==> config.mk <==
export PLATFORM = asap7
export DESIGN_NAME = dct_transpose_buf
export DESIGN_NICKNAME = d
export VERILOG_FILES = /design/src/rtl/dct_transpose_buf.sv
export SDC_FILE = /design/constraint.sdc
export NUM_CORES = 1
export LEC_CHECK = 0
export BUFFER_PORTS_ARGS = -buffer_cell BUFx4_ASAP7_75t_R
export CORE_MARGIN = 1.2
export CORE_UTILIZATION = 35
export CORNER = TC
export DETAILED_ROUTE_END_ITERATION = 12
export GPL_ROUTABILITY_DRIVEN = 0
export PLACE_DENSITY = 0.54
export SKIP_CTS_REPAIR_TIMING = 1
export SLEW_MARGIN = 25
export SYNTH_ARGS = -nofsm -noshare
export SYNTH_HDL_FRONTEND = slang
export SYNTH_SLANG_ARGS = --single-unit
==> constraint.sdc <==
# times in ps, capacitances in fF
create_clock -name clk -period 380 [get_ports clk]
set_input_delay 0 -clock clk [delete_from_list [all_inputs] [get_ports clk]]
set_output_delay 0 -clock clk [all_outputs]
set_load 1 [all_outputs]
==> src/rtl/dct_transpose_buf.sv <==
// NxN transpose buffer between the row and column DCT passes.
// Fills row-major, drains column-major, with optional per-block level shift.
module dct_transpose_buf #(
  parameter int DATA_W = 8,
  parameter int N      = 8
) (
  input  logic              clk,
  input  logic              rst,
  input  logic              in_valid,
  output logic              in_ready,
  input  logic [DATA_W-1:0] in_data,
  input  logic              level_shift,
  output logic              out_valid,
  input  logic              out_ready,
  output logic [DATA_W-1:0] out_data,
  output logic              out_last,
  output logic              busy
);

  localparam int LW = $clog2(N);
  localparam int AW = 2 * LW;

  localparam logic [0:0] S_FILL  = 1'b0;
  localparam logic [0:0] S_DRAIN = 1'b1;

  logic [0:0]        state_q, state_d;
  logic [AW-1:0]     wi_q, wi_d;
  logic [LW-1:0]     rr_q, rr_d;
  logic [LW-1:0]     rc_q, rc_d;
  logic              shift_q, shift_d;
  logic              ov_q, ov_d;
  logic              ol_q, ol_d;
  logic [DATA_W-1:0] od_q, od_d;
  logic [DATA_W-1:0] mem_q [N*N];

  logic              wr_en;
  logic              ld_en;
  logic [DATA_W-1:0] msb;

  assign in_ready  = (state_q == S_FILL) && !rst;
  assign wr_en     = in_valid && in_ready;
  assign msb       = {shift_q, {(DATA_W-1){1'b0}}};
  // Load on entry to DRAIN, then on every handshake except the last.
  assign ld_en     = (state_q == S_DRAIN) &&
                     (!ov_q || (out_ready && !ol_q));

  assign out_valid = ov_q;
  assign out_data  = od_q;
  assign out_last  = ol_q;
  assign busy      = (state_q == S_DRAIN) || (wi_q != '0);

  always_comb begin
    state_d = state_q;
    wi_d    = wi_q;
    rr_d    = rr_q;
    rc_d    = rc_q;
    shift_d = shift_q;
    ov_d    = ov_q;
    ol_d    = ol_q;
    od_d    = od_q;
    if (wr_en) begin
      wi_d = wi_q + 1'b1;
      if (wi_q == '0)
        shift_d = level_shift;
      if (wi_q == AW'(N*N-1))
        state_d = S_DRAIN;
    end
    if (ld_en) begin
      od_d = mem_q[{rr_q, rc_q}] ^ msb;
      ol_d = (rr_q == LW'(N-1)) &&
             (rc_q == LW'(N-1));
      ov_d = 1'b1;
      rr_d = rr_q + 1'b1;
      if (rr_q == LW'(N-1))
        rc_d = rc_q + 1'b1;
    end else if (ov_q && out_ready && ol_q) begin
      ov_d    = 1'b0;
      ol_d    = 1'b0;
      state_d = S_FILL;
    end
  end

  always_ff @(posedge clk) begin
    if (rst) begin
      state_q <= S_FILL;
      wi_q    <= '0;
      rr_q    <= '0;
      rc_q    <= '0;
      shift_q <= 1'b0;
      ov_q    <= 1'b0;
      ol_q    <= 1'b0;
      od_q    <= '0;
    end else begin
      state_q <= state_d;
      wi_q    <= wi_d;
      rr_q    <= rr_d;
      rc_q    <= rc_d;
      shift_q <= shift_d;
      ov_q    <= ov_d;
      ol_q    <= ol_d;
      od_q    <= od_d;
    end
  end

  // Sample storage is never reset; contents are don't-care after rst.
  always_ff @(posedge clk) begin
    if (wr_en)
      mem_q[wi_q] <= in_data;
  end

endmodule

==> results of run 1 <==
-- worst reg2reg max path: cells and delay by family, from the launching register on --
family	cells	stage delay, ps
DFF	1	76
buffers and inverters	2	72
AOI/OAI and AO/OA	4	137
and+or+nand+nor	3	78
-- through the flow --
stage	TNS [ps]	hold slack [ps]	util, %	area, µm²	cells
2_1_floorplan	0	19.1	-	365	2849
3_3_place_gp	0	30.1	34.9	362	2978
3_5_place_dp	0	30.4	34.9	362	2978
4_1_cts	-21.7	-87.5	36.1	374	3030
5_1_grt	0	1.28	36.8	381	3089
6_report	0	4.33	36.8	381	3089
-- worst paths after layout --
check                    startpoint  slack, ps                  endpoint
max            rc_q[0]$_SDFFE_PP0P_          4  out_data[3]$_SDFFE_PP0P_
min                      in_data[3]          4    mem_q[25][3]$_DFFE_PP_
max reg2reg    rc_q[0]$_SDFFE_PP0P_          4  out_data[3]$_SDFFE_PP0P_
min reg2reg  mem_q[39][0]$_DFFE_PP_         65    mem_q[39][0]$_DFFE_PP_
-- area by class of cell --
type	count	area share, %
Timing Repair Buffer	149	4.27
Clock inverter	3	0.142
Clock buffer	49	3.22
Inverter	162	1.89
Multi-Input combinational cell	1892	47.1
Tap cell	298	2.28
Sequential cell	536	41.1
-- cells in the final DEF, fill, tap and decap left out, types with 2 or more instances in the layout --
cell and count:
BUFx6f 12, NOR2x1 485, NAND2x1 194, OA211x2 192, OA33x2 14, AO33x2 8
OA21x2 54, BUFx3 45, OR3x1 67, OR2x2 57, BUFx8 4, BUFx12f 10
DFFHQNx2 2, AND2x2 116, AND4x1 2, AO21x1 555, AOI211x1 58, BUFx4 24
OAI21x1 4, BUFx4f 11, OR5x1 3, AND5x1 7, INVx1 159, AND3x2 6
DFFHQNx1 533, OR4x1 6, AO221x1 2, BUFx2 52, BUFx24 2, BUFx16f 29
INVx3 2, AND3x1 57, BUFx10 9, XNOR2x2 5
-- flip-flops by register name, indices dropped and copies added (netlist names) --
register   cells
rc_q           3
rr_q           3
state_q        1
out_data       8
shift_q        1
wi_q           6
out_last       1
out_valid      1
mem_q        512
-- metal layers --
layer | GRT usage (%) | routed length, µm
M2 | 22.2 | 3960
M3 | 16.6 | 4150
M4 | 1.44 | 744
M5 | 1.06 | 141
M6 | 0 | 0
M7 | 0 | 0
-- power by group --
part / switching, mW / internal [mW] / total [mW]
registers: 0.0381 / 1.74 / 1.78
logic: 0.0952 / 0.104 / 0.199
clock network: 0.597 / 0.673 / 1.27
-- cell families after synthesis --
logic type / after synthesis / synth area share [%]
flip-flops: 536 / 42.8
AO/OA/AOI/OAI: 887 / 24.8
buffers and inverters: 421 / 8.10
XOR/XNOR: 5 / 0.220
AND/OR/NAND/NOR: 1000 / 24.1
==> run metrics, run 1 <==
Reg area=156 µm²; DRC=0; Async S/R FF share, synth=0%; Num CTS Buffers=31; R2R depth=9; Net Count, Synth=2862; largest net degree at the start of global routing=65; clock latency at the later pin of the worst-skew pair=109 ps; clk sinks=536; Hold Violations, Final=0; Critical-path top delay cell=DFFHQNx3; Worst setup SP type=flop; first-pass detailed-route iteration total=4; CTS tree=built; CP required=474 ps; final worst setup slack=roughly 4.4 ps; Final period util=98.9%; PD cells=8540 nW/µm²; Crit path top cell by count=OA211x2; vias per std cell=8.01; Final HPWL DP=5660 µm; Setup CP Type=reg2reg; worst ir drop on vdd=5.83 mV; first-pass GRT wire length=12800 µm; Layout area overhead=4.26%; Clock transition at path regs=18 ps; Longest Clk Path Bufs=3; CTS root buffer=BUFx8; Multi-input gate area=179 µm²; post-synthesis sequential area ratio=42.8%; Core Region=1040 µm²; Final ANT Viol Nets=0; Starting Density=35.3%; Final Critical Period=376 ps; most common cell in the synthesized netlist=AO21x1; Tot GR Track Use=8.48%; Worst-Margin Slew=204 ps; Post-Syn Area=between 300 and 400 µm²; num ports=25; leading register cell type out of synthesis=DFFHQNx1; number of placement rows=119; RSZ-0062 raised after global routing=no; fillers=~4800; Max-Cap Viols=0; Final Total Pwr=~3.3 mW; Antenna diodes=0; initial DRC count=442; vias in the first global route=~21000; GRT overflow=0; CP Cell Sequence=BUFx16f -> BUFx12f -> NAND2x1 -> OA211x2 -> OR3x1 -> AND3x1 -> OA33x2 -> AO21x1 -> OA211x2; Unique masters post-synth=28; Warnings, synthesis=1; top post-synthesis cells by count=AO21x1, DFFHQNx1, NOR2x1; Syn Inst Count=~2800; I/O Buffers=24; Die ar.=1200 µm²; critical path arrival=470 ps; Lkg Pwr=393 nW; wire per inst=2.91 µm; Final setup violation count=0; Hold Crit Class=in2reg; Max FO, Critical Path=14; synthesized area per cell=0.128 µm²; max-slew violation count=0; element type at the critical path end=flop; Levels on crit path=9; status=complete, no violations; final wirelength=about 9000 µm; highest clock rate=2.66 GHz; vias post-DR=24800; die span in x=approximately 35 µm; H-Tree Level Count=1; Die Y=34.7 µm; family with the most delay on the worst path=compound AO/OA/AOI/OAI gates; synth top area cells=DFFHQNx1, AO21x1, NOR2x1, OA211x2, NAND2x1; Critical Path Max Stage Delay=76 ps; synthesis-stage register bit count=~540; hold depth=4; Synth top area share=between 40% and 50%; Max-slew headroom=36.4%; leading area contributor after synthesis=DFFHQNx1; DP Worst Slack=4.73 ps; fraction of layout cells with a size suffix above 1=a little under a quarter; critical path buffer and inverter count=2; final net count=approximately 2800; Fin Clk Skew=~15 ps
Note: power is estimated with default switching activity, not from simulation.
==> inputs of run 2 (changes only) <==
CORE_UTILIZATION = 45   (was 35)
PLACE_DENSITY = 0.64   (was 0.54)
==> run 2 against run 1 <==
The flow now finishes with violations (negative hold slack, negative setup slack). Combinational power fell by 3%. Register-to-register slack worse by 17 ps. Sequential share of layout area grew 0.37 points. First-iteration DRC count rose by 30%. Routed wire length down 7.7%. Critical path type unchanged. Largest power group unchanged.
==> run metrics, run 2 (synthesis results as in run 1) <==
status=finished, violations left (was complete, no violations); failing checks=negative hold slack, negative setup slack; vias in the first global route=21200 (was 21500); CTS root buffer=BUFx8 (unchanged); I/O Buffers=24 (unchanged); Max FO, Critical Path=32 (was 14); max reg flops=512 (unchanged); R2R depth=9 (unchanged); Final Critical Period=392 ps (was 376 ps); Hold EP=mem_q[6][7]$_DFFE_PP_ (was mem_q[25][3]$_DFFE_PP_); vias per std cell=8.06 (was 8.01); fraction of layout cells with a size suffix above 1=23.1% (was 23.6%); Hold Crit Class=in2reg (unchanged); CP required=477 ps (was 474 ps); largest net degree at the start of global routing=73 (was 65); Fin Clk Skew=13.3 ps (was 14.5 ps); Lkg Pwr=387 nW (was 393 nW); Antenna diodes=0 (unchanged); Hold Violations, Final=2 (was 0); Longest Clk Path Bufs=3 (unchanged); Final ANT Viol Nets=0 (unchanged); clock latency at the later pin of the worst-skew pair=106 ps (was 109 ps); H-Tree Level Count=1 (unchanged); most frequent cells in the layout=AO21x1, DFFHQNx1, NOR2x1, NAND2x1, OA211x2 (unchanged); final cell count without fillers=3042 (was 3089); die span in x=30.9 µm (was 34.7 µm); placed inst area=360 µm² (was 362 µm²); element type at the critical path end=flop (unchanged); wire per inst=2.73 µm (was 2.91 µm); fillers=3848 (was 4793); Worst-Margin Slew=228 ps (was 204 ps); hold path start=in_data[7] (was in_data[3]); R2R Setup Slk=-12 ps (was 4 ps); Hold Slack=-0.598 ps (was 4.33 ps); DRC=0 (unchanged); r2r endpoint=out_data[5]$_SDFFE_PP0P_ (was out_data[3]$_SDFFE_PP0P_); GRT overflow=0 (unchanged); final worst setup slack=-12.2 ps (was 4.37 ps); Final setup violation count=7 (was 0); first-pass detailed-route iteration total=4 (unchanged); initial DRC count=574 (was 442); worst ir drop on vdd=5.27 mV (was 5.83 mV); num ports=25 (unchanged); CTS tree=built (unchanged); Die ar.=954 µm² (was 1200 µm²); Max-slew headroom=28.8% (was 36.4%); Final HPWL DP=5110 µm (was 5660 µm); Num CTS Buffers=30 (was 31); Multi-input gate area=179 µm² (about the same); TNS Setup=-67.1 ps (was 0 ps); Setup CP Type=reg2reg (unchanged); vias post-DR=24500 (was 24800); Clock transition at path regs=17 ps (was 18 ps); post-route cell area=377 µm² (was 381 µm²); highest clock rate=2.55 GHz (was 2.66 GHz); Biggest register=mem_q (unchanged); Die Y=30.9 µm (was 34.7 µm); Worst setup SP type=flop (unchanged); hold depth=3 (was 4); PD cells=8600 nW/µm² (was 8540 nW/µm²); Layout area overhead=3.33% (was 4.26%); Tot GR Track Use=9.92% (was 8.48%); critical path arrival=489 ps (was 470 ps); reg2reg start=rc_q[0]$_SDFFE_PP0P_ (unchanged); number of placement rows=104 (was 119); final net count=2771 (was 2785); commonest non-fill, non-tap cell in the layout=AO21x1 (unchanged); Reg area=156 µm² (unchanged); Final period util=103% (was 98.9%); first-pass GRT wire length=12100 µm (was 12800 µm); max-slew violation count=0 (unchanged); Inst Count DP=2941 (was 2978); final wirelength=8300 µm (was 9000 µm); Core Region=798 µm² (was 1040 µm²); clk sinks=536 (unchanged); Starting Density=45.8% (was 35.3%); Max-Cap Viols=0 (unchanged)
run 2: worst max-delay path: stages, from the launching register on:
cell      delay [ps]
DFFHQNx3          72
BUFx3             29
BUFx12f           21
BUFx10            53
OA211x2           38
OR3x1             31
AND3x1            20
OA33x2            40
AO21x1            21
OA211x2           35
run 2: layout make-up:
type                       count  area share [%]
clock buffer                  48            3.25
multi-input combinational   1892            47.5
timing repair buffer         136            3.73
inverter                     162            1.90
tap                          261            2.02
sequential                   536            41.4
clock inverter                 7           0.151
run 2: power breakdown:
group | total [mW] | leakage (nW) | internal, mW | switching, mW
clock network | 1.27 | 19.5 | 0.678 | 0.594
registers | 1.78 | 115 | 1.74 | 0.0362
logic | 0.193 | 253 | 0.101 | 0.0920
total | 3.24 | 387 | 2.52 | 0.722
run 2: layer usage:
metal / vias to the layer above / wire length (µm) / GRT usage (%)
M2: 13700 / 3500 / 25.5
M3: 1399 / 3920 / 19.8
M7: - / 0 / 0
M5: 0 / 130 / 1.29
M4: 100 / 754 / 1.50
M1: 9348 / - / -
M6: 0 / 0 / 0
run 2: worst max-delay path by stage:
| stage | startpoint | endpoint | slack, ps | cells after the start |
|---|---|---|---|---|
| after floorplan | wi_q[1]$_SDFFE_PP0P_ | mem_q[31][7]$_DFFE_PP_ | 68 | 8 |
| after global placement | rc_q[0]$_SDFFE_PP0P_ | out_data[4]$_SDFFE_PP0P_ | 3 | 9 |
| after detailed placement | rc_q[0]$_SDFFE_PP0P_ | out_data[4]$_SDFFE_PP0P_ | 0.2 | 9 |
| after CTS | rc_q[0]$_SDFFE_PP0P_ | out_data[4]$_SDFFE_PP0P_ | -3 | 9 |
| after global routing | rc_q[0]$_SDFFE_PP0P_ | out_data[5]$_SDFFE_PP0P_ | -12 | 9 |
| final | rc_q[0]$_SDFFE_PP0P_ | out_data[5]$_SDFFE_PP0P_ | -12 | 9 |
run 2: through the flow:
step	power (mW)	hold WS [ps]	util, %	worst slack, ps
after floorplan	1.99	19.1	-	68.5
after global placement	2.02	35.9	45.1	3.42
after detailed placement	2.02	36.7	45.1	0.217
after CTS	3.24	-76.3	46.7	-3.25
after global routing	3.30	-0.181	47.3	-11.7
final	3.24	-0.598	47.3	-12.2
==> inputs of run 3 (changes only) <==
PLACE_DENSITY = unset   (was 0.64)
==> run 3 against run 2 <==
The flow finishes with violations (negative hold slack). First-iteration DRC count is 4.4% higher. Global-route usage up 0.22 points. Final cell count unchanged. Critical path depth fell by 2. Design area is essentially flat. Utilization barely moved. Register-to-register slack better by 14 ps. Combinational power barely moved. Hold slack gained 0.47 ps. Die area unchanged. Highest routed layer is now M6.
==> run metrics, run 3 (synthesis results as in run 1) <==
Clock Power Share=39.8% (was 39.2%); Hold Crit Class=in2reg (unchanged); top layer in use=M6 (was M5); hold depth=3 (unchanged); Num CTS Buffers=30 (unchanged); CTS tree=built (unchanged); I/O Buffers=24 (unchanged); wire length on M4=740 µm (was 754 µm); H-Tree Level Count=1 (unchanged); critical path buffer and inverter count=1 (was 3); GRT overflow=0 (unchanged); CP Cell Sequence=BUFx24 -> OA211x2 -> OR3x1 -> AND3x1 -> OA33x2 -> AO21x1 -> OA211x2 (was BUFx3 -> BUFx12f -> BUFx10 -> OA211x2 -> OR3x1 -> AND3x1 -> OA33x2 -> AO21x1 -> OA211x2); die span in x=30.9 µm (unchanged); Critical-path top delay cell=DFFHQNx3 (unchanged); Lkg Pwr=385 nW (was 387 nW); M2 WL=3490 µm (was 3500 µm); commonest non-fill, non-tap cell in the layout=AO21x1 (unchanged); num ports=25 (unchanged); element type at the critical path end=flop (unchanged); PD cells=8660 nW/µm² (was 8600 nW/µm²); fraction of layout cells with a size suffix above 1=23.1% (unchanged); Worst-Margin Slew=179 ps (was 228 ps); vias in the first global route=21200 (about the same); Max FO, Critical Path=84 (was 32); initial DRC count=599 (was 574); Reg area=156 µm² (unchanged); Final period util=99.6% (was 103%); TNS Setup=0 ps (was -67.1 ps); Layout area overhead=3.35% (was 3.33%); NetSw=0.744 mW (was 0.722 mW); largest net degree at the start of global routing=85 (was 73); DRC=0 (unchanged); fillers=3881 (was 3848); Die ar.=954 µm² (unchanged); failing checks=negative hold slack (was negative hold slack, negative setup slack); Gate power share=5.9% (was 6.0%); Setup CP Type=reg2reg (unchanged); Max-Cap Viols=0 (unchanged); CTS root buffer=BUFx8 (unchanged); status=finished, violations left (unchanged); Levels on crit path=7 (was 9); clk sinks=536 (unchanged); Crit path top cell by count=OA211x2 (unchanged); Final Critical Period=378 ps (was 392 ps); Die Y=30.9 µm (unchanged); final wirelength=8440 µm (was 8300 µm); Core Region=798 µm² (unchanged); max reg flops=512 (unchanged); Final setup violation count=0 (was 7); wire per inst=2.77 µm (was 2.73 µm); Final ANT Viol Nets=0 (unchanged); highest clock rate=2.64 GHz (was 2.55 GHz); final net count=2770 (was 2771); vias per std cell=8.05 (was 8.06); Critical Path Max Stage Delay=89 ps (was 72 ps); Biggest register=mem_q (unchanged); Longest Clk Path Bufs=3 (unchanged); first-pass detailed-route iteration total=4 (unchanged); RSZ-0062 raised after global routing=no; sequential power share=54.4% (was 54.8%); Worst setup SP type=flop (unchanged); Hold Slack=-0.126 ps (was -0.598 ps); Tot GR Track Use=10.1% (was 9.92%); Fin Clk Skew=11.7 ps (was 13.3 ps); sw frac=22.8% (was 22.3%); Clock transition at path regs=20 ps (was 17 ps); total internal power=2.52 mW (about the same); CP required=480 ps (was 477 ps); R2R depth=7 (was 9); Final HPWL DP=5350 µm (was 5110 µm); worst ir drop on vdd=4.57 mV (was 5.27 mV); first-pass GRT wire length=12400 µm (was 12100 µm); critical path arrival=478 ps (was 489 ps); vias post-DR=24500 (about the same); Starting Density=45.8% (unchanged); Antenna diodes=0 (unchanged); most frequent cells in the layout=AO21x1, DFFHQNx1, NOR2x1, NAND2x1, OA211x2 (unchanged); clock latency at the later pin of the worst-skew pair=106 ps (about the same); family with the most delay on the worst path=compound AO/OA/AOI/OAI gates (unchanged); Final Total Pwr=3.27 mW (was 3.24 mW); DR WL M3=4050 µm (was 3920 µm); max-slew violation count=0 (unchanged); Max-slew headroom=44.2% (was 28.8%); number of placement rows=104 (unchanged); Hold Violations, Final=1 (was 2); Multi-input gate area=179 µm² (unchanged)
==> run 3: worst reg2reg max path: cells and delay by family, from the launching register on <==
kind	cells	stage delay, ps
flip-flops	1	89
buffers and inverters	1	43
AND/OR/NAND/NOR	2	56
AO/OA/AOI/OAI	4	185
==> run 3: power groups by stage <==
stage | clock, mW | combinational, mW | sequential [mW]
2_1_floorplan | 0 | 0.162 | 1.83
3_3_place_gp | 0 | 0.182 | 1.84
3_5_place_dp | 0 | 0.183 | 1.84
4_1_cts | 1.31 | 0.184 | 1.78
5_1_grt | 1.36 | 0.201 | 1.78
6_report | 1.30 | 0.191 | 1.78
==> run 3: cell type report <==
| cell class | instances | area share (%) |
|---|---|---|
| clock buffers | 42 | 3.16 |
| clock inverters | 14 | 0.452 |
| inverters | 162 | 1.90 |
| multi-input cells | 1892 | 47.5 |
| flip-flops and latches | 536 | 41.4 |
| well taps | 261 | 2.02 |
| repair buffers | 135 | 3.54 |
==> run 3: layer usage <==
| layer | vias up | track usage (%) |
|---|---|---|
| M6 | 0 | 0 |
| M3 | 1291 | 20.5 |
| M7 | - | 0 |
| M2 | 13700 | 25.6 |
| M5 | 2 | 1.29 |
| M4 | 108 | 1.85 |
| M1 | 9347 | - |
==> run 3: worst paths after layout <==
path / from / endpoint / slack [ps]
worst max-delay path: rc_q[0]$_SDFFE_PP0P_ / out_data[6]$_SDFFE_PP0P_ / 2
worst min register to register: mem_q[63][1]$_DFFE_PP_ / mem_q[63][1]$_DFFE_PP_ / 65
worst max register to register: rc_q[0]$_SDFFE_PP0P_ / out_data[6]$_SDFFE_PP0P_ / 2
worst min-delay path: in_data[6] / mem_q[25][6]$_DFFE_PP_ / -0.1
==> run 3: stage by stage <==
stage | hold WS (ps) | setup WS (ps) | util (%) | cell area, µm² | instances
final | -0.126 | 1.55 | 47.3 | 377 | 3042
after global routing | 0.501 | 0.800 | 47.3 | 377 | 3042
after CTS | -76.2 | 15.1 | 46.9 | 374 | 3000
after detailed placement | 37.3 | 9.73 | 45.2 | 361 | 2944
after global placement | 37.3 | 12.1 | 45.2 | 361 | 2944
after floorplan | 19.1 | 68.5 | - | 365 | 2849
